===== config.mk =====
export PLATFORM = ihp-sg13g2
export DESIGN_NAME = vend_ctrl_multi
export DESIGN_NICKNAME = d
export VERILOG_FILES = /design/src/rtl/vend_pkg.sv /design/src/rtl/vend_inventory.sv /design/src/rtl/vend_ctrl_multi.sv
export SDC_FILE = /design/constraint.sdc
export NUM_CORES = 1
export LEC_CHECK = 0
export CORE_UTILIZATION = 30
export DETAILED_ROUTE_END_ITERATION = 6
export DONT_BUFFER_PORTS = 1
export HOLD_SLACK_MARGIN = 0.12
export PLACE_DENSITY = 0.47
export SYNTH_ARGS = -nofsm -noshare
export SYNTH_HDL_FRONTEND = slang
export SYNTH_HIERARCHICAL = 1
export SYNTH_SLANG_ARGS = --single-unit

===== constraint.sdc =====
create_clock -name clk_i -period 3.18 [get_ports clk_i]
set_input_delay 0.159 -clock clk_i [delete_from_list [all_inputs] [get_ports clk_i]]
set_output_delay 0.159 -clock clk_i [all_outputs]
set_load 0.02 [all_outputs]

===== src/rtl/vend_pkg.sv =====
// Shared definitions for the multi-category vending controller:
// FSM state codes, selection error codes and selector width helpers.
package vend_pkg;

  typedef enum logic [2:0] {
    ST_IDLE     = 3'd0,
    ST_CREDIT   = 3'd1,
    ST_CHECK    = 3'd2,
    ST_PAY_MORE = 3'd3,
    ST_CHANGE   = 3'd4,
    ST_DISPENSE = 3'd5,
    ST_REFUND   = 3'd6
  } vend_state_e;

  typedef enum logic [1:0] {
    SEL_OK       = 2'b00,
    SEL_INVALID  = 2'b01,
    SEL_NO_STOCK = 2'b10
  } sel_err_e;

  // A selector always needs at least one bit, even for a single category.
  function automatic int sel_width(input int n);
    return (n > 1) ? $clog2(n) : 1;
  endfunction

  localparam int DEF_N_CAT   = 2;
  localparam int DEF_N_ITEMS = 10;
  localparam int DEF_CAT_W   = sel_width(DEF_N_CAT);
  localparam int DEF_ITEM_W  = sel_width(DEF_N_ITEMS);

endpackage


===== src/rtl/vend_inventory.sv =====
// Price/stock table of N_CAT x N_ITEMS entries with a combinational read,
// one configuration write port and one stock-decrement port.
module vend_inventory
  import vend_pkg::*;
#(
  parameter int N_CAT   = DEF_N_CAT,
  parameter int N_ITEMS = DEF_N_ITEMS,
  parameter int CW      = 10,
  parameter int STOCK_W = 4,
  parameter int CAT_W   = sel_width(N_CAT),
  parameter int ITEM_W  = sel_width(N_ITEMS)
) (
  input  logic               clk_i,
  input  logic               reset_i,
  input  logic               we_i,
  input  logic [CAT_W-1:0]   wr_cat_i,
  input  logic [ITEM_W-1:0]  wr_item_i,
  input  logic [CW-1:0]      wr_price_i,
  input  logic [STOCK_W-1:0] wr_stock_i,
  input  logic               dec_i,
  input  logic [CAT_W-1:0]   dec_cat_i,
  input  logic [ITEM_W-1:0]  dec_item_i,
  input  logic [CAT_W-1:0]   rd_cat_i,
  input  logic [ITEM_W-1:0]  rd_item_i,
  output logic [CW-1:0]      rd_price_o,
  output logic [STOCK_W-1:0] rd_stock_o
);

  logic [CW-1:0]      price_q [N_CAT][N_ITEMS];
  logic [STOCK_W-1:0] stock_q [N_CAT][N_ITEMS];

  // A decrement on the same entry as a write wins and suppresses the write.
  always_ff @(posedge clk_i) begin
    if (reset_i) begin
      for (int c = 0; c < N_CAT; c++) begin
        for (int i = 0; i < N_ITEMS; i++) begin
          price_q[c][i] <= '0;
          stock_q[c][i] <= '0;
        end
      end
    end else begin
      for (int c = 0; c < N_CAT; c++) begin
        for (int i = 0; i < N_ITEMS; i++) begin
          if (dec_i && int'(dec_cat_i) == c && int'(dec_item_i) == i) begin
            if (stock_q[c][i] != '0) stock_q[c][i] <= stock_q[c][i] - STOCK_W'(1);
          end else if (we_i && int'(wr_cat_i) == c && int'(wr_item_i) == i) begin
            price_q[c][i] <= wr_price_i;
            stock_q[c][i] <= wr_stock_i;
          end
        end
      end
    end
  end

  always_comb begin
    rd_price_o = '0;
    rd_stock_o = '0;
    for (int c = 0; c < N_CAT; c++) begin
      for (int i = 0; i < N_ITEMS; i++) begin
        if (int'(rd_cat_i) == c && int'(rd_item_i) == i) begin
          rd_price_o = price_q[c][i];
          rd_stock_o = stock_q[c][i];
        end
      end
    end
  end

endmodule


===== src/rtl/vend_ctrl_multi.sv =====
// Multi-category vending controller: coin credit, table-checked selection, change,
// dispense and refund. Define VEND_TIMEOUT_EN to refund after TIMEOUT quiet cycles.
module vend_ctrl_multi
  import vend_pkg::*;
#(
  parameter int N_CAT   = DEF_N_CAT,
  parameter int N_ITEMS = DEF_N_ITEMS,
  parameter int CW      = 10,
  parameter int STOCK_W = 4,
  parameter int TIMEOUT = 15,
  localparam int CAT_W  = sel_width(N_CAT),
  localparam int ITEM_W = sel_width(N_ITEMS)
) (
  input  logic               clk_i,
  input  logic               reset_i,
  input  logic               coin_valid_i,
  input  logic [CW-1:0]      coin_value_i,
  input  logic               sel_valid_i,
  input  logic [CAT_W-1:0]   cat_sel_i,
  input  logic [ITEM_W-1:0]  item_sel_i,
  input  logic               cancel_i,
  input  logic               cfg_we_i,
  input  logic [CAT_W-1:0]   cfg_cat_i,
  input  logic [ITEM_W-1:0]  cfg_item_i,
  input  logic [CW-1:0]      cfg_price_i,
  input  logic [STOCK_W-1:0] cfg_stock_i,
  output logic [CW-1:0]      credit_o,
  output logic               coin_reject_o,
  output logic [1:0]         sel_err_o,
  output logic               change_valid_o,
  output logic [CW-1:0]      change_amount_o,
  output logic               refund_valid_o,
  output logic [CW-1:0]      refund_amount_o,
  output logic               dispense_valid_o,
  output logic [CAT_W-1:0]   dispense_cat_o,
  output logic [ITEM_W-1:0]  dispense_item_o,
  output logic [2:0]         state_o
);

  vend_state_e        state_q, state_d;
  logic [CW-1:0]      credit_q, credit_d;
  logic [CAT_W-1:0]   cat_q, cat_d;
  logic [ITEM_W-1:0]  item_q, item_d;
  logic               coin_reject_q, coin_reject_d;
  logic [CW-1:0]      rd_price;
  logic [STOCK_W-1:0] rd_stock;
  logic [CW:0]        coin_sum;
  logic               coin_ok;
  logic [1:0]         sel_code;

  vend_inventory #(
    .N_CAT(N_CAT), .N_ITEMS(N_ITEMS), .CW(CW), .STOCK_W(STOCK_W),
    .CAT_W(CAT_W), .ITEM_W(ITEM_W)
  ) u_inventory (
    .clk_i      (clk_i),
    .reset_i    (reset_i),
    .we_i       (cfg_we_i && state_q == ST_IDLE),
    .wr_cat_i   (cfg_cat_i),
    .wr_item_i  (cfg_item_i),
    .wr_price_i (cfg_price_i),
    .wr_stock_i (cfg_stock_i),
    .dec_i      (state_q == ST_DISPENSE),
    .dec_cat_i  (cat_q),
    .dec_item_i (item_q),
    .rd_cat_i   (cat_q),
    .rd_item_i  (item_q),
    .rd_price_o (rd_price),
    .rd_stock_o (rd_stock)
  );

  // The extra sum bit flags a coin that would overflow the credit register.
  assign coin_sum = {1'b0, credit_q} + {1'b0, coin_value_i};
  assign coin_ok  = coin_valid_i && !coin_sum[CW] &&
                    (state_q == ST_IDLE || state_q == ST_CREDIT || state_q == ST_PAY_MORE);

  always_comb begin
    sel_code = SEL_OK;
    if (item_q == '0 || int'(item_q) >= N_ITEMS || int'(cat_q) >= N_CAT || rd_price == '0)
      sel_code = SEL_INVALID;
    else if (rd_stock == '0)
      sel_code = SEL_NO_STOCK;
  end

`ifdef VEND_TIMEOUT_EN
  localparam int TO_W = $clog2(TIMEOUT + 1);
  logic [TO_W-1:0] timer_q, timer_d;
  logic            quiet;

  assign quiet = (state_q == ST_CREDIT || state_q == ST_PAY_MORE) &&
                 !coin_ok && !sel_valid_i && !cancel_i;

  always_ff @(posedge clk_i) begin
    if (reset_i) timer_q <= '0;
    else         timer_q <= timer_d;
  end
`else
  logic unused_timeout;
  assign unused_timeout = (TIMEOUT != 0);
`endif

  always_comb begin
    state_d       = state_q;
    credit_d      = coin_ok ? coin_sum[CW-1:0] : credit_q;
    cat_d         = cat_q;
    item_d        = item_q;
    coin_reject_d = coin_valid_i && !coin_ok;
    case (state_q)
      ST_IDLE:     if (coin_ok) state_d = ST_CREDIT;
      ST_CREDIT: begin
        if (cancel_i) begin
          state_d = ST_REFUND;
        end else if (sel_valid_i) begin
          cat_d   = cat_sel_i;
          item_d  = item_sel_i;
          state_d = ST_CHECK;
        end
      end
      ST_CHECK: begin
        if (sel_code != SEL_OK)      state_d = ST_CREDIT;
        else if (credit_q > rd_price) state_d = ST_CHANGE;
        else if (credit_q == rd_price) state_d = ST_DISPENSE;
        else                          state_d = ST_PAY_MORE;
      end
      ST_PAY_MORE: begin
        if (cancel_i)     state_d = ST_REFUND;
        else if (coin_ok) state_d = ST_CHECK;
      end
      ST_CHANGE:   state_d = ST_DISPENSE;
      ST_DISPENSE: begin
        credit_d = '0;
        state_d  = ST_IDLE;
      end
      ST_REFUND: begin
        credit_d = '0;
        state_d  = ST_IDLE;
      end
      default:     state_d = ST_IDLE;
    endcase
`ifdef VEND_TIMEOUT_EN
    // A quiet cycle is one where nothing else moves the FSM, so the counter is cleared on any exit.
    timer_d = '0;
    if (quiet) begin
      if (timer_q == TO_W'(TIMEOUT - 1)) state_d = ST_REFUND;
      else                              timer_d = timer_q + TO_W'(1);
    end
`endif
  end

  always_ff @(posedge clk_i) begin
    if (reset_i) begin
      state_q       <= ST_IDLE;
      credit_q      <= '0;
      cat_q         <= '0;
      item_q        <= '0;
      coin_reject_q <= 1'b0;
    end else begin
      state_q       <= state_d;
      credit_q      <= credit_d;
      cat_q         <= cat_d;
      item_q        <= item_d;
      coin_reject_q <= coin_reject_d;
    end
  end

  assign state_o          = state_q;
  assign credit_o         = credit_q;
  assign coin_reject_o    = coin_reject_q;
  assign sel_err_o        = (state_q == ST_CHECK) ? sel_code : SEL_OK;
  assign change_valid_o   = (state_q == ST_CHANGE);
  assign change_amount_o  = (state_q == ST_CHANGE) ? credit_q - rd_price : '0;
  assign refund_valid_o   = (state_q == ST_REFUND);
  assign refund_amount_o  = (state_q == ST_REFUND) ? credit_q : '0;
  assign dispense_valid_o = (state_q == ST_DISPENSE);
  assign dispense_cat_o   = (state_q == ST_DISPENSE) ? cat_q : '0;
  assign dispense_item_o  = (state_q == ST_DISPENSE) ? item_q : '0;

endmodule


===== ihp-sg13g2_excerpts/config.mk =====
# From ihp-sg13g2/config.mk (excerpt)
# A value set with ?= is a default, which the design's own settings replace.
export DONT_USE_CELLS += \
sg13g2_lgcp_1 \
sg13g2_sighold \
sg13g2_slgcp_1 \
sg13g2_dfrbp_2
export CORE_MARGIN ?= 17.5
export PLACE_DENSITY ?= 0.65
export MIN_ROUTING_LAYER    ?= Metal2
export MAX_ROUTING_LAYER    ?= Metal5

===== ihp-sg13g2_excerpts/tech.lef =====
# From ihp-sg13g2/lef/sg13g2_tech.lef (excerpt)
LAYER Metal2
  TYPE ROUTING ;
  DIRECTION VERTICAL ;
  PITCH 0.48 ;
  WIDTH 0.20 ;
END Metal2
LAYER Metal3
  TYPE ROUTING ;
  DIRECTION HORIZONTAL ;
  PITCH 0.42 ;
  WIDTH 0.20 ;
END Metal3
LAYER Metal4
  TYPE ROUTING ;
  DIRECTION VERTICAL ;
  PITCH 0.48 ;
  WIDTH 0.20 ;
END Metal4
LAYER Metal5
  TYPE ROUTING ;
  DIRECTION HORIZONTAL ;
  PITCH 0.42 ;
  WIDTH 0.20 ;
END Metal5
# From ihp-sg13g2/lef/sg13g2_stdcell.lef (excerpt)
SITE CoreSite
  CLASS CORE ;
  SIZE 0.48 BY 3.78 ;
END CoreSite

===== ihp-sg13g2_excerpts/setRC.tcl =====
# From ihp-sg13g2/setRC.tcl (excerpt)
# kohm/um and pF/um, for estimates until the routed wires are extracted.
set_layer_rc -layer Metal2 -resistance 2.53519E-03 -capacitance 1.69121E-04
set_layer_rc -layer Metal3 -resistance 1.54329E-03 -capacitance 1.82832E-04
set_layer_rc -layer Metal4 -resistance 6.31424E-04 -capacitance 1.66454E-04
set_layer_rc -layer Metal5 -resistance 6.84051E-04 -capacitance 8.57431E-05
set_wire_rc -signal -resistance 2.07259E-03 -capacitance 1.73072E-04
set_wire_rc -clock -resistance 2.48603E-03 -capacitance 1.44812E-04

===== ihp-sg13g2_excerpts/cells.lib =====
/* Parts of the Liberty data used for synthesis and timing (excerpt, values as in the source). It
   holds, for a selection of cell families, the type with the most total area after synthesis (run
   1). It also covers part of the worst setup path after layout (run 1). Some of that path's arcs
   have their delay table, with only the index points near the path's slews and loads. Of an arc's
   conditions, only those that set its delay on the path are kept. Further tables are examples, with
   their first few index points only. Everything else is left out. */
/* ihp-sg13g2/lib/sg13g2_stdcell_typ_1p20V_25C.lib */
library (sg13g2_stdcell_typ_1p20V_25C) {
  delay_model : table_lookup;
  capacitive_load_unit (1,pf);
  leakage_power_unit : "1pW";
  time_unit : "1ns";
  voltage_unit : "1V";
  input_threshold_pct_fall : 50;
  input_threshold_pct_rise : 50;
  nom_temperature : 25;
  nom_voltage : 1.2;
  output_threshold_pct_fall : 50;
  output_threshold_pct_rise : 50;
  slew_lower_threshold_pct_fall : 20;
  slew_lower_threshold_pct_rise : 20;
  slew_upper_threshold_pct_fall : 80;
  slew_upper_threshold_pct_rise : 80;
  operating_conditions (sg13g2_stdcell_typ_1p20V_25C) {
    process : 1;
    temperature : 25;
    voltage : 1.2;
  }
  power_lut_template (POWER_7x7ds1) {
    variable_1 : input_transition_time;
    variable_2 : total_output_net_capacitance;
  }
  lu_table_template (TIMING_DELAY_7x7ds1) {
    variable_1 : input_net_transition;
    variable_2 : total_output_net_capacitance;
  }
  power_lut_template (passive_POWER_7x1ds1) {
    variable_1 : input_transition_time;
  }
  cell (sg13g2_a221oi_1) {
    area : 14.5152;
    pin (Y) {
      direction : "output";
      function : "!((A1*A2)+(B1*B2)+C1)";
      max_capacitance : 0.3;
      timing () {
        related_pin : "A2";
        timing_sense : negative_unate;
        timing_type : combinational;
        when : "(A1 * B1 * !B2 * !C1)";
        cell_rise (TIMING_DELAY_7x7ds1) {
          index_1 ("0.0186, 0.0966");
          index_2 ("0.001, 0.0234");
          values ( \
            "0.118621, 0.318279", \
            "0.148888, 0.349803" \
          );
        }
      }
    }
    pin (A1) {
      direction : "input";
      capacitance : 0.00296655;
    }
    pin (A2) {
      direction : "input";
      capacitance : 0.00300247;
    }
    pin (B1) {
      direction : "input";
      capacitance : 0.00292453;
    }
    pin (B2) {
      direction : "input";
      capacitance : 0.00302059;
    }
    pin (C1) {
      direction : "input";
      capacitance : 0.0028559;
    }
  }
  cell (sg13g2_a22oi_1) {
    area : 10.8486;
    cell_leakage_power : 138.865;
    pin (Y) {
      direction : "output";
      function : "!((A1*A2)+(B1*B2))";
      max_capacitance : 0.3;
    }
    pin (A1) {
      direction : "input";
      capacitance : 0.00310361;
    }
    pin (A2) {
      direction : "input";
      capacitance : 0.00309569;
    }
    pin (B1) {
      direction : "input";
      capacitance : 0.00303787;
    }
    pin (B2) {
      direction : "input";
      capacitance : 0.00301539;
    }
  }
  cell (sg13g2_and4_1) {
    area : 14.5152;
    pin (X) {
      direction : "output";
      function : "(A*B*C*D)";
      max_capacitance : 0.3;
      timing () {
        related_pin : "B";
        timing_sense : positive_unate;
        timing_type : combinational;
        cell_fall (TIMING_DELAY_7x7ds1) {
          index_1 ("0.0186, 0.0966, 0.174");
          index_2 ("0.001, 0.0234");
          values ( \
            "0.069027, 0.126704", \
            "0.106531, 0.165229", \
            "0.131452, 0.191854" \
          );
        }
      }
    }
    pin (A) {
      direction : "input";
      capacitance : 0.00236977;
    }
    pin (B) {
      direction : "input";
      capacitance : 0.00249579;
    }
    pin (C) {
      direction : "input";
      capacitance : 0.00249119;
    }
    pin (D) {
      direction : "input";
      capacitance : 0.00249915;
    }
  }
  cell (sg13g2_buf_1) {
    area : 7.2576;
    pin (X) {
      direction : "output";
      function : "A";
      max_capacitance : 0.3;
      timing () {
        related_pin : "A";
        timing_sense : positive_unate;
        timing_type : combinational;
        cell_rise (TIMING_DELAY_7x7ds1) {
          index_1 ("0.0186, 0.0966, 0.174, 0.3294");
          index_2 ("0.0234, 0.039");
          values ( \
            "0.115315, 0.158891", \
            "0.149228, 0.192875", \
            "0.170779, 0.214343", \
            "0.202704, 0.246186" \
          );
        }
      }
    }
    pin (A) {
      direction : "input";
      capacitance : 0.00226339;
    }
  }
  cell (sg13g2_dfrbpq_1) {
    area : 48.9888;
    cell_leakage_power : 510.516;
    pin (Q) {
      direction : "output";
      function : "IQ";
      max_capacitance : 0.3;
    }
    pin (CLK) {
      direction : "input";
      capacitance : 0.00276968;
      internal_power () {
        rise_power (passive_POWER_7x1ds1) {
          index_1 ("0.0186, 0.0966, 0.174");
          values ( \
            "0.0110468, 0.0106605, 0.0106869" \
          );
        }
      }
    }
    pin (D) {
      direction : "input";
      capacitance : 0.00141962;
    }
    pin (RESET_B) {
      direction : "input";
      capacitance : 0.00508666;
    }
    ff (IQ,IQN) {
      clear : "RESET_B'";
      clocked_on : "CLK";
      next_state : "D";
    }
  }
  cell (sg13g2_inv_1) {
    area : 5.4432;
    pin (Y) {
      direction : "output";
      function : "!(A)";
      max_capacitance : 0.3;
      timing () {
        related_pin : "A";
        timing_sense : negative_unate;
        timing_type : combinational;
        cell_fall (TIMING_DELAY_7x7ds1) {
          index_1 ("0.0966, 0.174");
          index_2 ("0.001, 0.0234");
          values ( \
            "0.0396842, 0.11785", \
            "0.0504068, 0.151895" \
          );
        }
      }
    }
    pin (A) {
      direction : "input";
      capacitance : 0.00286745;
    }
  }
  cell (sg13g2_nand2_1) {
    area : 7.2576;
    cell_leakage_power : 81.2456;
    pin (Y) {
      direction : "output";
      function : "!(A*B)";
      max_capacitance : 0.3;
    }
    pin (A) {
      direction : "input";
      capacitance : 0.00288593;
    }
    pin (B) {
      direction : "input";
      capacitance : 0.00297812;
    }
  }
  cell (sg13g2_nor4_1) {
    area : 10.8864;
    pin (Y) {
      direction : "output";
      function : "!(A+B+C+D)";
      max_capacitance : 0.3;
      timing () {
        related_pin : "D";
        timing_sense : negative_unate;
        timing_type : combinational;
        cell_rise (TIMING_DELAY_7x7ds1) {
          index_1 ("0.0966, 0.174, 0.3294");
          index_2 ("0.001, 0.0234");
          values ( \
            "0.0957404, 0.36616", \
            "0.114737, 0.393262", \
            "0.142229, 0.450934" \
          );
        }
      }
    }
    pin (A) {
      direction : "input";
      capacitance : 0.00298675;
    }
    pin (B) {
      direction : "input";
      capacitance : 0.003003;
    }
    pin (C) {
      direction : "input";
      capacitance : 0.00297233;
    }
    pin (D) {
      direction : "input";
      capacitance : 0.00283259;
    }
  }
  cell (sg13g2_o21ai_1) {
    area : 9.072;
    cell_leakage_power : 126.64;
    pin (Y) {
      direction : "output";
      function : "!((A1+A2)*B1)";
      max_capacitance : 0.3;
      timing () {
        related_pin : "A1";
        timing_sense : negative_unate;
        timing_type : combinational;
        cell_fall (TIMING_DELAY_7x7ds1) {
          index_1 ("0.0186, 0.0966");
          index_2 ("0.001, 0.0234");
          values ( \
            "0.0463427, 0.141384", \
            "0.0732122, 0.176555" \
          );
        }
      }
      internal_power () {
        related_pin : "B1";
        rise_power (POWER_7x7ds1) {
          index_1 ("0.0186, 0.0966");
          index_2 ("0.001, 0.0234, 0.039");
          values ( \
            "0.00172614, 0.00224959, 0.00224182", \
            "0.00156982, 0.00200902, 0.00204874" \
          );
        }
      }
    }
    pin (A1) {
      direction : "input";
      capacitance : 0.00337155;
    }
    pin (A2) {
      direction : "input";
      capacitance : 0.0033406;
    }
    pin (B1) {
      direction : "input";
      capacitance : 0.00320963;
    }
  }
  cell (sg13g2_xnor2_1) {
    area : 14.5152;
    pin (Y) {
      direction : "output";
      function : "!(A^B)";
      max_capacitance : 0.3;
      timing () {
        related_pin : "A";
        timing_sense : non_unate;
        timing_type : combinational;
        cell_fall (TIMING_DELAY_7x7ds1) {
          index_1 ("0.174, 0.3294, 0.6408");
          index_2 ("0.001, 0.0234");
          values ( \
            "0.0959418, 0.212407", \
            "0.121883, 0.265173", \
            "0.155637, 0.347975" \
          );
        }
      }
    }
    pin (A) {
      direction : "input";
      capacitance : 0.00562179;
    }
    pin (B) {
      direction : "input";
      capacitance : 0.00508831;
    }
  }
}

; ---- Use of the excerpt's cells after synthesis (run 1)
[synth_cells_by_type]
columns = lib_cell, n, total_area_um2
row1 = dfrbpq_1, 299, 14647.7
row2 = o21ai_1, 290, 2630.9
row3 = nand2_1, 273, 1981.3
row4 = a22oi_1, 182, 1974.4
row5 = buf_1, 142, 1030.6
row6 = and4_1, 32, 464.5
row7 = nor4_1, 42, 457.2
row8 = inv_1, 44, 239.5
row9 = xnor2_1, 13, 188.7
row10 = a221oi_1, 9, 130.6
row11 = types not in the excerpt (26), 704, 7194.1
row12 = total, 2030, 30939.5

; ---- Worst setup path after layout (run 1), arc by arc
; With extracted wires. A load is pins plus wire; the timer also models wire resistance, so a delay can differ from the table's value at that load.
[layout_launch]
kind = reg2out
launch_clock_arrival_ns = 0.2800
[layout_path_arcs]
columns = lib_cell, pins, edges, input_wire_delay_ns, input_transition_ns, load_cap_pF, arc_delay_ns, t_out_ns
row1 = dfrbpq_1, CLK to Q, rise to rise, 0.0000, 0.0269, 0.0341, 0.2552, 0.5352
row2 = buf_1, A to X, rise to rise, 0.0005, 0.1436, 0.0326, 0.1879, 0.7236
row3 = nand2b_2, B to Y, rise to fall, 0.0002, 0.1388, 0.0281, 0.1344, 0.8582
row4 = nor4_1, D to Y, fall to rise, 0.0004, 0.1127, 0.0036, 0.1312, 0.9898
row5 = buf_2, A to X, rise to rise, 0.0000, 0.1302, 0.0466, 0.1747, 1.1645
row6 = buf_1, A to X, rise to rise, 0.0010, 0.1029, 0.0309, 0.1718, 1.3373
row7 = a22oi_1, B1 to Y, rise to fall, 0.0001, 0.1319, 0.0034, 0.0840, 1.4214
row8 = and4_1, B to X, fall to fall, 0.0000, 0.0635, 0.0083, 0.1097, 1.5312
row9 = nand4_1, B to Y, fall to rise, 0.0001, 0.0390, 0.0062, 0.0545, 1.5858
row10 = buf_4, A to X, rise to rise, 0.0001, 0.0676, 0.0252, 0.1167, 1.7025
row11 = nor2b_1, B_N to Y, rise to rise, 0.0009, 0.0423, 0.0109, 0.1402, 1.8435
row12 = inv_1, A to Y, rise to fall, 0.0001, 0.1186, 0.0078, 0.0685, 1.9121
row13 = a221oi_1, A2 to Y, fall to rise, 0.0000, 0.0472, 0.0051, 0.1666, 2.0787
row14 = buf_2, A to X, rise to rise, 0.0000, 0.1315, 0.0142, 0.1251, 2.2038
row15 = o21ai_1, A1 to Y, rise to fall, 0.0001, 0.0432, 0.0116, 0.1011, 2.3050
row16 = a221oi_1, B1 to Y, fall to rise, 0.0001, 0.0889, 0.0094, 0.1955, 2.5006
row17 = xnor2_1, A to Y, rise to fall, 0.0001, 0.1862, 0.0037, 0.1124, 2.6130
row18 = nor2_1, B to Y, fall to rise, 0.0000, 0.0578, 0.0047, 0.0701, 2.6832
row19 = buf_2, A to X, rise to rise, 0.0000, 0.0725, 0.0269, 0.1216, 2.8048
[layout_path_end]
arrival_ns = 2.8055
required_ns = 3.0210
slack_ns = 0.2155

==> results of run 1 <==
area by class of cell:
cell class	instances	area, um^2	area share, %
tie cells	299	2170	5.993
multi-input cells	1512	14600	40.32
flip-flops and latches	299	14650	40.45
clock buffers	50	2268	6.263
diodes	3	16.33	0.04509
inverters	44	239.5	0.6614
repair buffers	251	2268	6.263
state kept, by name, indices dropped and copies added, names as in the netlist:
signal / cells
cat_q: 1
coin_reject_o: 1
credit_o: 10
item_q: 4
state_o: 3
u_inventory/price_q: 200
u_inventory/stock_q: 80
worst max-delay path: cells and delay by family (launching register included):
kind | cells | cell delay, ps
flip-flops | 1 | 260
AO/OA/AOI/OAI | 4 | 550
XOR/XNOR | 1 | 110
AND/OR/NAND/NOR | 6 | 630
buffers and inverters | 7 | 970
power groups by stage:
stage | Sequential [W] | Combinational [W] | Clock [W]
2_1_floorplan | 0.00535 | 0.000509 | 0
3_3_place_gp | 0.00540 | 0.000593 | 0
3_5_place_dp | 0.00539 | 0.000599 | 0
4_1_cts | 0.00535 | 0.000668 | 0.00354
5_1_grt | 0.00536 | 0.000768 | 0.00368
6_report | 0.00535 | 0.000692 | 0.00350
metal layers:
layer | global-route usage (%) | part of all wire (%) | up-vias
Metal5 | 0.09716 | 0.44 | -
Metal4 | 0.2465 | 4.1 | 28
Metal3 | 16.97 | 52 | 550
Metal2 | 19.03 | 44 | 7625
Metal1 | - | - | 7953
placed cells by master (no fill, tap or decap), types with 9 or more instances in the layout:
master	n
sg13g2_nor4_1	42
sg13g2_a21oi_1	67
sg13g2_o21ai_1	290
sg13g2_and3_1	12
sg13g2_a22oi_1	182
sg13g2_buf_2	23
sg13g2_or3_1	15
sg13g2_nand2b_1	153
sg13g2_buf_16	50
sg13g2_xnor2_1	13
sg13g2_and4_1	32
sg13g2_nand3b_1	17
sg13g2_mux2_1	31
sg13g2_dfrbpq_1	299
sg13g2_a221oi_1	9
sg13g2_a21o_1	20
sg13g2_or2_1	13
sg13g2_nand2_2	10
sg13g2_nand2_1	273
sg13g2_nand3_1	42
sg13g2_buf_1	183
sg13g2_nor2_1	84
sg13g2_nor2_2	10
sg13g2_tiehi	299
sg13g2_and2_1	38
sg13g2_inv_1	44
sg13g2_nor3_1	58
sg13g2_nand4_1	24
sg13g2_nor2b_1	39
sg13g2_dlygate4sd3_1	38
cell usage after synthesis, types with 12 or more instances:
cell type,n
sg13g2_xnor2_1,13
sg13g2_or2_1,14
sg13g2_nand2_1,273
sg13g2_nand3_1,42
sg13g2_mux2_1,31
sg13g2_nand4_1,24
sg13g2_nor3_1,59
sg13g2_buf_1,142
sg13g2_nor2_1,90
sg13g2_and3_1,12
sg13g2_or3_1,15
sg13g2_inv_1,44
sg13g2_buf_2,14
sg13g2_nor2b_1,42
sg13g2_a21o_1,20
sg13g2_nand3b_1,17
sg13g2_dfrbpq_1,299
sg13g2_and2_1,38
sg13g2_nor4_1,42
sg13g2_o21ai_1,290
sg13g2_and4_1,32
sg13g2_a22oi_1,182
sg13g2_nand2b_1,155
sg13g2_a21oi_1,67
logic make-up (layout without fill, tap and decap cells):
family	Yosys count	in the layout	share of synthesized area, %
xor+xnor	21	21	0.9852
other cells	2	302	0.04691
simple gates	887	887	25.87
compound gates	573	573	18.33
mux	31	31	1.818
flops	299	299	47.34
buf+inv	217	345	5.606
how the worst max path moves through the flow:
stage | startpoint | end | slack, ps | cells after the start
2_1_floorplan | item_q[0]$_SDFFE_PP0P_ | change_amount_o[9] | 650 | 16
3_3_place_gp | item_q[3]$_SDFFE_PP0P_ | change_amount_o[9] | 340 | 15
3_5_place_dp | item_q[3]$_SDFFE_PP0P_ | change_amount_o[9] | 240 | 15
4_1_cts | item_q[3]$_SDFFE_PP0P_ | change_amount_o[9] | 10 | 15
5_1_grt | item_q[1]$_SDFFE_PP0P_ | change_amount_o[9] | -30 | 18
6_report | item_q[3]$_SDFFE_PP0P_ | change_amount_o[9] | 220 | 18
stage by stage:
stage / total power (W) / instance area (um^2) / worst slack, ps / hold slack [ps]
2_1_floorplan: 0.005863 / 33100 / 649.5 / 263.0
3_3_place_gp: 0.005989 / 32850 / 340.0 / 266.9
3_5_place_dp: 0.005994 / 32850 / 241.6 / 268.0
4_1_cts: 0.009557 / 35750 / 9.976 / 124.5
5_1_grt: 0.009806 / 36200 / -25.25 / 131.8
6_report: 0.009544 / 36210 / 215.5 / 47.08
timing repair:
item / in CTS / in global routing
hold buffers: 37 / 1
endpoints found under the setup margin: 1 / 4
gates resized for setup: 6 / 14
setup buffers: 1 / 15
endpoints found under the hold margin: 280 / 1
pin swaps: 2 / 4
==> summary by stage, run 1 <==
Yosys
The primary flip-flop cell chosen by synthesis mapping is sg13g2_dfrbpq_1. The area fraction of the dominant cell type after synthesis is 47.34%. sg13g2_dfrbpq_1 takes more of the synthesized area than any other cell. Synthesis produced a netlist whose cell count is 2,030.

Yosys printed 4 warnings. Synthesis inferred 299 register bits. The share of the Yosys chip area taken by registers is 47.34%. In the post-synthesis netlist, the biggest area contributors are sg13g2_dfrbpq_1 47%, sg13g2_o21ai_1 8.5%, sg13g2_nand2_1 6.4%, sg13g2_a22oi_1 6.4%, sg13g2_nand2b_1 4.5%. A synthesized cell averages 15.24 um^2. After synthesis the cells add up to 30,950 um^2. The number of unique standard cell types used by synthesis is 36.

Cells and area
For this run, the post-layout net count is 2,494. After the flow finishes, the layout carries non-filler instances totaling 2,458. Measured on the finished design, the core utilization comes to 35.57%. The area growth from synthesis to layout is 17.01%. The filler cell count in the final layout is 6,571. In the final layout, the share of cells above drive strength 1 is 5.132%.

Setup path
For this run, the slowest stage of the critical path takes 260 ps. STA classifies the critical path endpoint as a primary output. Of all nets on the critical path, the largest fanout is 8.

The start-to-end type of the worst setup path is flop to primary output. In this run the critical register-to-register path is captured at u_inventory/price_q[1][95]$_DFFE_PP_. Among all stages on the critical path, the largest delay is contributed by sg13g2_dfrbpq_1. The beginning of the worst register-to-register path is state_o[2]$_SDFFE_PP0P_. The launching element type of the critical path is a flop.

The signal on the critical path passes through buf_1, nand2b_2, nor4_1, buf_2, buf_1, a22oi_1, and4_1, nand4_1, buf_4, nor2b_1, inv_1, a221oi_1, buf_2, o21ai_1, a221oi_1, xnor2_1, nor2_1, buf_2. The critical path data arrival time is 2810 ps. The number of cells on the worst reg-to-reg path is 10. Among the stages of the critical path, the cell type that occurs most often is sg13g2_buf_2. Data on the critical path is required at its endpoint by 3020 ps.

The slack of the worst reg-to-reg path is 410 ps.

Timing
On the final layout, the worst clock skew is 7.925 ps. For the pin with the worst max-slew slack, the measured transition is 617.9 ps. Setup violations remaining at the end of the flow were counted as 0.

The share of the cycle needed by the critical path after routing is 93.22%. The number of hold-slack violations in the final timing report is 0. The clock period minus worst slack is 2964 ps. The relative slew slack is 75.36%. The upper clock frequency limit is 0.3373 GHz. The accumulated negative setup slack is 0 ps. The count of pins over their slew limit came to 0. The number of max-fanout violations in the final report is 0.

Floorplanning
The total area inside the core boundary comes to 101,800 um^2. The horizontal extent of the die is 356.2 um. The number of I/O pins is 84. The effective utilization at floorplan is 30.40%. The die outline height is 356.2 um. The number of well-tap cells placed is 0.

The floorplan has 84 rows. The total die area is 126,900 um^2.

Pwr
Of the total power, the share spent switching nets is 18.20%. The internal power of the cells totals 0.007803 W. The worst-case IR drop observed on VDD is 19.60 mV. Per report_power, the clock group accounts for 36.7% of the total. The leakage power of the design is 4260 nW. In this run the power spent charging and discharging nets is 0.001737 W. For this design the ratio of total power to cell area is 263.6 nW/um^2. The combinational power share is 7.3%. Sequential cells account for 56.1% of the total power.

Clock network
The clock-pin transition on the worst setup and hold timing paths is 30 ps. Buffers inserted during clock tree synthesis total 47. The clock drives 299 sinks. The maximum level of the CTS H-tree is 3. CTS placed an instance of sg13g2_buf_16 at the clock tree root. The largest buffer count on any clock path is 3. Clock latency on the worst-skew pair, taken at its later pin, is 280 ps. TritonCTS built the clock tree.

Global route
The via count of the first global-routing pass is 15.69k. Entering global routing, the biggest net connects 168 pins. The first global-routing pass estimated 127,900 um of wire. The initial antenna violation count is 1. Across every metal layer, demand over resource in global routing totals 9.070%. For this run the aggregate overflow at the end of global routing stands at 0.

Drt
The wire length the detailed router placed on Metal2 is 39,630 um. The number of vias after detailed routing is 16.16k. The detailed-routed wire length on Metal3 is 47,150 um. After detailed routing, the number of remaining DRC violations is 0.

The detailed-route wire length per cell is 37.00 um. The iteration count of the initial detailed-routing pass is 5. The number of vias per cell after detailed routing is 6.573. In this run the remaining antenna-violating nets after routing total 0. Summed over all layers, the routed wires come to 90,940 um. For this block, the initial DRC count from the detailed router was 896. In the detailed route, the total length drawn on Metal4 is 3753 um.

Outcome
The flow ran to the end, and the final reports show no timing, DRC or antenna violations.

Placement
The count of buffers added on input and output ports is 0. The HPWL after detailed placement is 69,010 um. Once placement completed, the tool counted placed cells totaling 2,322.

The routability congestion estimate from global placement is 0.5423.

Worst hold path
The startpoint of the most critical hold path is reset_i. The worst hold path belongs to the class input port to flop. The worst hold path depth is 1. The path with the worst hold slack has its endpoint at cat_q$_SDFFE_PP0P_.

Flow run
Max-cap violations in this run came to 0.
Note: power is estimated with default switching activity, not from simulation.
==> run 2: changes to the inputs <==
--- a/config.mk
+++ b/config.mk
@@ -5,6 +5,7 @@
 export SDC_FILE = /design/constraint.sdc
 export NUM_CORES = 1
 export LEC_CHECK = 0
+export CORE_MARGIN = 20
 export CORE_UTILIZATION = 30
 export DETAILED_ROUTE_END_ITERATION = 6
 export DONT_BUFFER_PORTS = 1
==> summary by stage, run 2 (synthesized netlist as in run 1, its figures left out) <==
Floorplanning
The number of well-tap cells placed was 0 (unchanged). The effective utilization at floorplan came to 30.40% (unchanged). The area of the core is 101,800 um^2 (unchanged). The die outline height is 361.2 um (was 356.2 um). The number of I/O pins was 84 (unchanged). The number of core rows is 84 (unchanged).

The total die area is 130,400 um^2 (was 126,900 um^2). The horizontal extent of the die was 361.2 um (was 356.2 um).

Timing
The final setup slack of the worst path came to 221.4 ps (was 215.5 ps). The clock tree skew after final layout came to 7.538 ps (was 7.925 ps). The number of setup violations in the final report is 0 (unchanged). The relative slew slack was 71.87% (was 75.36%). The upper clock frequency limit was 0.3380 GHz (was 0.3373 GHz). The share of the cycle needed by the critical path after routing is 93.04% (was 93.22%).

The measured slew at the worst slew-check pin is 705.2 ps (was 617.9 ps). The clock period minus worst slack came to 2959 ps (was 2964 ps). The number of hold-slack violations in the final timing report came to 0 (unchanged). The number of max-fanout violations in the final report is 0 (unchanged). The count of pins over their slew limit is 0 (unchanged). The accumulated negative setup slack is 0 ps (unchanged).

Pwr
The clock network fraction of design power is 36.7% (about the same). The internal power contribution is 0.007799 W (was 0.007803 W). The net load switching power is 0.001738 W (was 0.001737 W).

The sequential power share is 56.1% (about the same). The leakage power of the design came to 4256 nW (was 4260 nW). The combinational power share is 7.2% (was 7.3%). The switching share of total power was 18.22% (was 18.20%). The total power is 0.009542 W (was 0.009544 W). The peak ir drop on the vdd network is 5.046 mV (was 19.60 mV). The areal power density over the cells came to 264.0 nW/um^2 (was 263.6 nW/um^2).

Setup path
The start-to-end type of the worst setup path is flop to primary output (unchanged). The data required time of the critical path came to 3020 ps (about the same). The launching element type of the critical path is a flop (unchanged). The critical path data arrival time is 2800 ps (was 2810 ps).

The slack of the worst reg-to-reg path is 400 ps (was 410 ps). The type of element capturing the critical path is a primary output (unchanged). The largest fanout on the critical path came to 7 (was 8).

Cells and area
The area growth from synthesis to layout is 16.79% (was 17.01%). The number of flip-flops in the largest register is 200 (unchanged). The antenna diode count was 0 (was 3).

The register containing the most flip-flops in the final layout is u_inventory/price_q (unchanged). Most frequent cells in the layout: 299 x sg13g2_dfrbpq_1, 299 x sg13g2_tiehi, 290 x sg13g2_o21ai_1 (unchanged). The share of cells above drive strength 1 is 4.933% (was 5.132%). The filler cell count in the final layout is 6,606 (was 6,571). The area of all placed cells without fillers was 36,140 um^2 (was 36,210 um^2). The final layout net count was 2,492 (was 2,494).

Drt
The number of vias per cell after detailed routing was 6.500 (was 6.573). The DRC violation total after the first TritonRoute iteration is 894 (was 896). The count of antenna-violating nets left after detailed routing is 0 (unchanged). The detailed-route wire length per cell is 37.24 um (was 37.00 um).

The total length of routed wires is 91,360 um (was 90,940 um). The remaining design rule violation count is 0 (unchanged). The iteration count of the initial detailed-routing pass came to 5 (unchanged). The number of vias after detailed routing came to 15.94k (was 16.16k).

Clock network
The clock tree root buffer cell is sg13g2_buf_16 (unchanged). The TritonCTS clock tree is done (unchanged). The number of CTS-inserted buffers is 47 (unchanged).

The clock latency on the worst-skew pair is 280 ps (about the same). The largest buffer count on any clock path is 3 (unchanged). The maximum level of the CTS H-tree is 3 (unchanged).

The clock-pin transition on the worst setup and hold timing paths is 20 ps (was 30 ps). The number of sinks handled by clock tree synthesis came to 299 (unchanged).

Global route
The via count of the first global-routing pass is 15.46k (was 15.69k). The overall track demand over capacity in global routing is 8.792% (was 9.070%). The pin count of the biggest net entering global routing is 168 (unchanged).

The initial antenna violation count is 0 (was 1). The first-pass GRT wire length was 127,900 um (about the same). The remaining global-route overflow is 0 (unchanged).

Placement
The minimum setup slack after placement is 335.4 ps (was 241.6 ps). The number of buffer cells added on primary ports came to 0 (unchanged). The HPWL reported at the end of detailed placement is 69,350 um (was 69,010 um). The total cell area at the placement stage is 32,880 um^2 (was 32,850 um^2). The routability congestion estimate from global placement is 0.5564 (was 0.5423).

Outcome
Run status: completed (unchanged).

Flow run
The number of violations of the max-capacitance limit is 0 (unchanged).

Worst hold path
The type of the tightest min-delay check was input port to flop (unchanged).
==> run 2: power groups by stage <==
stage                     clock [W]  combinational (W)  sequential, W
after floorplan                   0           0.000509        0.00535
after global placement            0           0.000589        0.00540
after detailed placement          0           0.000596        0.00540
after CTS                   0.00353           0.000668        0.00535
after global routing        0.00366           0.000766        0.00536
final                       0.00350           0.000686        0.00535
==> run 2: final timing paths <==
check | startpoint | to | cells after the start
setup / recovery | item_q[1]$_SDFFE_PP0P_ | change_amount_o[9] | 16
hold / removal | reset_i | item_q[1]$_SDFFE_PP0P_ | 1
setup reg to reg | item_q[1]$_SDFFE_PP0P_ | state_o[0]$_SDFFE_PP0P_ | 16
hold reg to reg | u_inventory/price_q[0][64]$_DFFE_PP_ | u_inventory/price_q[0][64]$_DFFE_PP_ | 2
==> run 2: worst max-delay path, stage by stage (launching register included) <==
cell and delay [ps]:
sg13g2_dfrbpq_1 200, sg13g2_buf_1 130, sg13g2_nand3b_1 200, sg13g2_nor2_1 150
sg13g2_buf_1 220, sg13g2_buf_1 240, sg13g2_a22oi_1 100, sg13g2_nand4_1 130
sg13g2_nor2b_1 180, sg13g2_inv_1 70, sg13g2_a221oi_1 160, sg13g2_buf_2 120
sg13g2_o21ai_1 110, sg13g2_a221oi_1 210, sg13g2_xnor2_1 120, sg13g2_nor2_1 60
sg13g2_buf_2 120
==> run 2: layout make-up <==
type	count	area [um^2]	share of cell area (%)
sequential	299	14650	40.53
multi-input combinational	1512	14600	40.40
clock buffer	50	2268	6.275
timing repair buffer	249	2215	6.130
tie	299	2170	6.004
inverter	44	239.5	0.6627
==> run 2: per-stage QoR <==
stage / cells / utilization (%) / hold slack, ps
floorplan: 2327 / - / 263.0
global placement: 2325 / 32.30 / 269.4
detailed placement: 2325 / 32.30 / 272.1
CTS: 2413 / 35.14 / 125.0
global route: 2453 / 35.50 / 152.3
finish: 2453 / 35.50 / 30.83
==> run 2: repair_timing <==
action,in CTS,in global routing
pin swaps,0,5
hold buffers,38,0
endpoints found under the setup margin,1,2
resized for setup,2,14
setup buffers,0,11
hold endpoints to repair,280,0
==> run 2: layer usage <==
| layer | track usage [%] | vias to the layer above | share of wire (%) | routed length [um] |
|---|---|---|---|---|
| Metal5 | 0 | - | 0.048 | 44 |
| Metal4 | 0.01290 | 8 | 3.1 | 2811 |
| Metal3 | 16.42 | 455 | 52 | 47320 |
| Metal1 | - | 7970 | - | - |
| Metal2 | 18.87 | 7511 | 45 | 41180 |
==> run 3: changes to the inputs <==
--- a/config.mk
+++ b/config.mk
@@ -6,11 +6,11 @@
 export NUM_CORES = 1
 export LEC_CHECK = 0
 export CORE_MARGIN = 20
-export CORE_UTILIZATION = 30
+export CORE_UTILIZATION = 60
 export DETAILED_ROUTE_END_ITERATION = 6
 export DONT_BUFFER_PORTS = 1
 export HOLD_SLACK_MARGIN = 0.12
-export PLACE_DENSITY = 0.47
+export PLACE_DENSITY = 0.82
 export SYNTH_ARGS = -nofsm -noshare
 export SYNTH_HDL_FRONTEND = slang
 export SYNTH_HIERARCHICAL = 1
==> summary by stage, run 3 (synthesized netlist as in run 1, its figures left out) <==
Drt
The iteration count of the initial detailed-routing pass came to 5 (unchanged). The number of vias after detailed routing is 17.26k (was 15.94k). The detailed-route wire length per cell was 33.70 um (was 37.24 um). The total length of routed wires is 82,330 um (was 91,360 um).

The remaining design rule violation count came to 0 (unchanged). The count of antenna-violating nets left after detailed routing is 0 (unchanged). The DRC violation total after the first TritonRoute iteration is 1,658 (was 894).

The number of vias per cell after detailed routing is 7.066 (was 6.500).

Setup path
The launch point of the critical path is item_q[3]$_SDFFE_PP0P_ (was item_q[1]$_SDFFE_PP0P_). The slack of the worst reg-to-reg path is 350 ps (was 400 ps). The critical path data arrival time is 2870 ps (was 2800 ps).

The launching element type of the critical path was a flop (unchanged). The endpoint of the lowest-slack register-to-register path is u_inventory/price_q[0][85]$_DFFE_PP_ (was state_o[0]$_SDFFE_PP0P_). Cell breakdown of the critical path: or2_2, nor3_1, buf_2, a22oi_1, and4_1, nand4_1, nand2b_2, nand2_1, a221oi_1, buf_1, nor3_2, a221oi_1, xnor2_1, nor2_1, buf_2 (was buf_1, nand3b_1, nor2_1, buf_1, buf_1, a22oi_1, nand4_1, nor2b_1, inv_1, a221oi_1, buf_2, o21ai_1, a221oi_1, xnor2_1, nor2_1, buf_2). The start-to-end type of the worst setup path is flop to primary output (unchanged). The beginning of the worst register-to-register path is state_o[2]$_SDFFE_PP0P_ (was item_q[1]$_SDFFE_PP0P_). The largest incremental delay on the critical path is 330 ps (was 240 ps).

The largest fanout on the critical path is 8 (was 7). The number of cells on the worst reg-to-reg path is 11 (was 16). The data required time of the critical path came to 3020 ps (about the same). The type of element capturing the critical path is a primary output (unchanged). The worst-path cell with the longest stage delay is sg13g2_nand4_1 (was sg13g2_buf_1).

Floorplanning
The number of core rows is 59 (was 84). The number of I/O pins is 84 (unchanged). The number of well-tap cells placed came to 0 (unchanged). The die outline height is 267.1 um (was 361.2 um). The area of the core is 50,530 um^2 (was 101,800 um^2). The effective utilization at floorplan came to 61.25% (was 30.40%).

The horizontal extent of the die is 267.1 um (was 361.2 um). The total die area is 71,350 um^2 (was 130,400 um^2).

Cells and area
The share of cells above drive strength 1 was 5.321% (was 4.933%). The non-filler instance count after layout was 2,443 (was 2,453). The register containing the most flip-flops in the final layout is u_inventory/price_q (unchanged). The area growth from synthesis to layout was 16.25% (was 16.79%). The number of flip-flops in the largest register is 200 (unchanged). The filler cell count in the final layout is 2,289 (was 6,606).

The area of all placed cells without fillers came to 35,970 um^2 (was 36,140 um^2). The leading cell type in the layout, fill and taps excluded is sg13g2_tiehi. Most frequent cells in the layout: 299 x sg13g2_tiehi, 297 x sg13g2_dfrbpq_1, 290 x sg13g2_o21ai_1 (was 299 x sg13g2_dfrbpq_1, 299 x sg13g2_tiehi, 290 x sg13g2_o21ai_1). The final layout net count was 2,482 (was 2,492).

The antenna diode count is 0 (unchanged).

Clock network
The largest buffer count on any clock path is 3 (unchanged). The maximum level of the CTS H-tree is 3 (unchanged). The clock tree root buffer cell is sg13g2_buf_8 (was sg13g2_buf_16). The TritonCTS clock tree was done (unchanged). The number of sinks handled by clock tree synthesis is 299 (unchanged).

The number of CTS-inserted buffers is 47 (unchanged). The clock latency on the worst-skew pair is 320 ps (was 280 ps). The clock-pin transition on the worst setup and hold timing paths is 30 ps (was 20 ps).

Timing
The number of max-fanout violations in the final report was 0 (unchanged). The upper clock frequency limit is 0.3296 GHz (was 0.3380 GHz). The final setup slack of the worst path is 146.5 ps (was 221.4 ps). The share of the cycle needed by the critical path after routing came to 95.39% (was 93.04%).

The number of setup violations in the final report was 0 (unchanged). The hold slack is 73.03 ps (was 30.83 ps). The count of pins over their slew limit was 0 (unchanged).

The measured slew at the worst slew-check pin came to 601.2 ps (was 705.2 ps). The clock period minus worst slack is 3034 ps (was 2959 ps). The clock tree skew after final layout came to 11.80 ps (was 7.538 ps). The number of hold-slack violations in the final timing report was 0 (unchanged).

The relative slew slack is 76.02% (was 71.87%).

Placement
The total cell area at the placement stage is 32,710 um^2 (was 32,880 um^2). The routability congestion estimate from global placement is 0.6272 (was 0.5564). The number of buffer cells added on primary ports is 0 (unchanged).

The number of placed instances with taps included was 2,303 (was 2,325). The minimum setup slack after placement is 338.4 ps (was 335.4 ps). The HPWL reported at the end of detailed placement is 60,420 um (was 69,350 um).

Outcome
Run status: completed (unchanged).

Flow run
The number of violations of the max-capacitance limit came to 0 (unchanged).

Worst hold path
The endpoint of the worst hold path is u_inventory/stock_q[0][29]$_SDFFCE_PN0P_ (was item_q[1]$_SDFFE_PP0P_). The startpoint of the most critical hold path was reset_i (unchanged). The type of the tightest min-delay check is input port to flop (unchanged). The worst hold path depth came to 3 (was 1).

Global route
The remaining global-route overflow was 0 (unchanged). The pin count of the biggest net entering global routing is 140 (was 168). The first-pass GRT wire length came to 118,300 um (was 127,900 um). The overall track demand over capacity in global routing is 14.26% (was 8.792%). The initial antenna violation count is 0 (unchanged). The via count of the first global-routing pass is 15.63k (was 15.46k).

Pwr
The areal power density over the cells came to 257.1 nW/um^2 (was 264.0 nW/um^2). The leakage power of the design came to 1127 nW (was 4256 nW). The total power came to 0.009247 W (was 0.009542 W). The peak ir drop on the vdd network is 3.816 mV (was 5.046 mV).
## run 3: worst max-delay path by stage
stage / endpoint / slack, ps / cells after the start
2_1_floorplan: change_amount_o[9] / 650 / 16
3_3_place_gp: change_amount_o[9] / 450 / 14
3_5_place_dp: state_o[1]$_SDFFE_PP0P_ / 340 / 14
4_1_cts: change_amount_o[9] / 0.7 / 15
5_1_grt: change_amount_o[9] / -30 / 15
6_report: change_amount_o[9] / 150 / 15
## run 3: final cells by class
class / count / area (um^2) / share of cell area [%]
Inverter: 44 / 241.3 / 0.6708
Tie cell: 299 / 2170 / 6.032
Timing Repair Buffer: 239 / 2165 / 6.017
Clock buffer: 50 / 2072 / 5.760
Sequential cell: 299 / 14650 / 40.73
Multi-Input combinational cell: 1512 / 14670 / 40.79
## run 3: per-stage QoR
stage,util (%),TNS [ps]
2_1_floorplan,-,0
3_3_place_gp,64.74,0
3_5_place_dp,64.74,0
4_1_cts,70.04,0
5_1_grt,71.20,-32.46
6_report,71.20,0
## run 3: what timing repair did
action	in CTS	in global routing
endpoints found under the hold margin	281	0
pin swaps	0	11
gates resized for setup	1	34
hold buffers	37	0
setup buffers	0	18
endpoints found under the setup margin	1	2
## run 3: critical path, delay by kind of cell, from the launching register on
kind	cells	cell delay, ps
buf+inv	3	370
simple gates	8	1320
xor+xnor	1	130
flops	1	270
compound gates	3	470
## run 3: power by group
part | total [W] | internal (W) | switching, W
Clock | 0.00320 | 0.00207 | 0.00113
Combinational | 0.000697 | 0.000257 | 0.000439
Sequential | 0.00535 | 0.00525 | 0.0000932
## run 3: per-layer routing
| layer | wire (um) | GRT usage (%) | up-vias |
|---|---|---|---|
| Metal2 | 35810 | 33.72 | 7934 |
| Metal3 | 37040 | 23.19 | 1282 |
| Metal5 | 803 | 0.05737 | - |
| Metal4 | 8685 | 1.268 | 113 |
| Metal1 | - | - | 7934 |
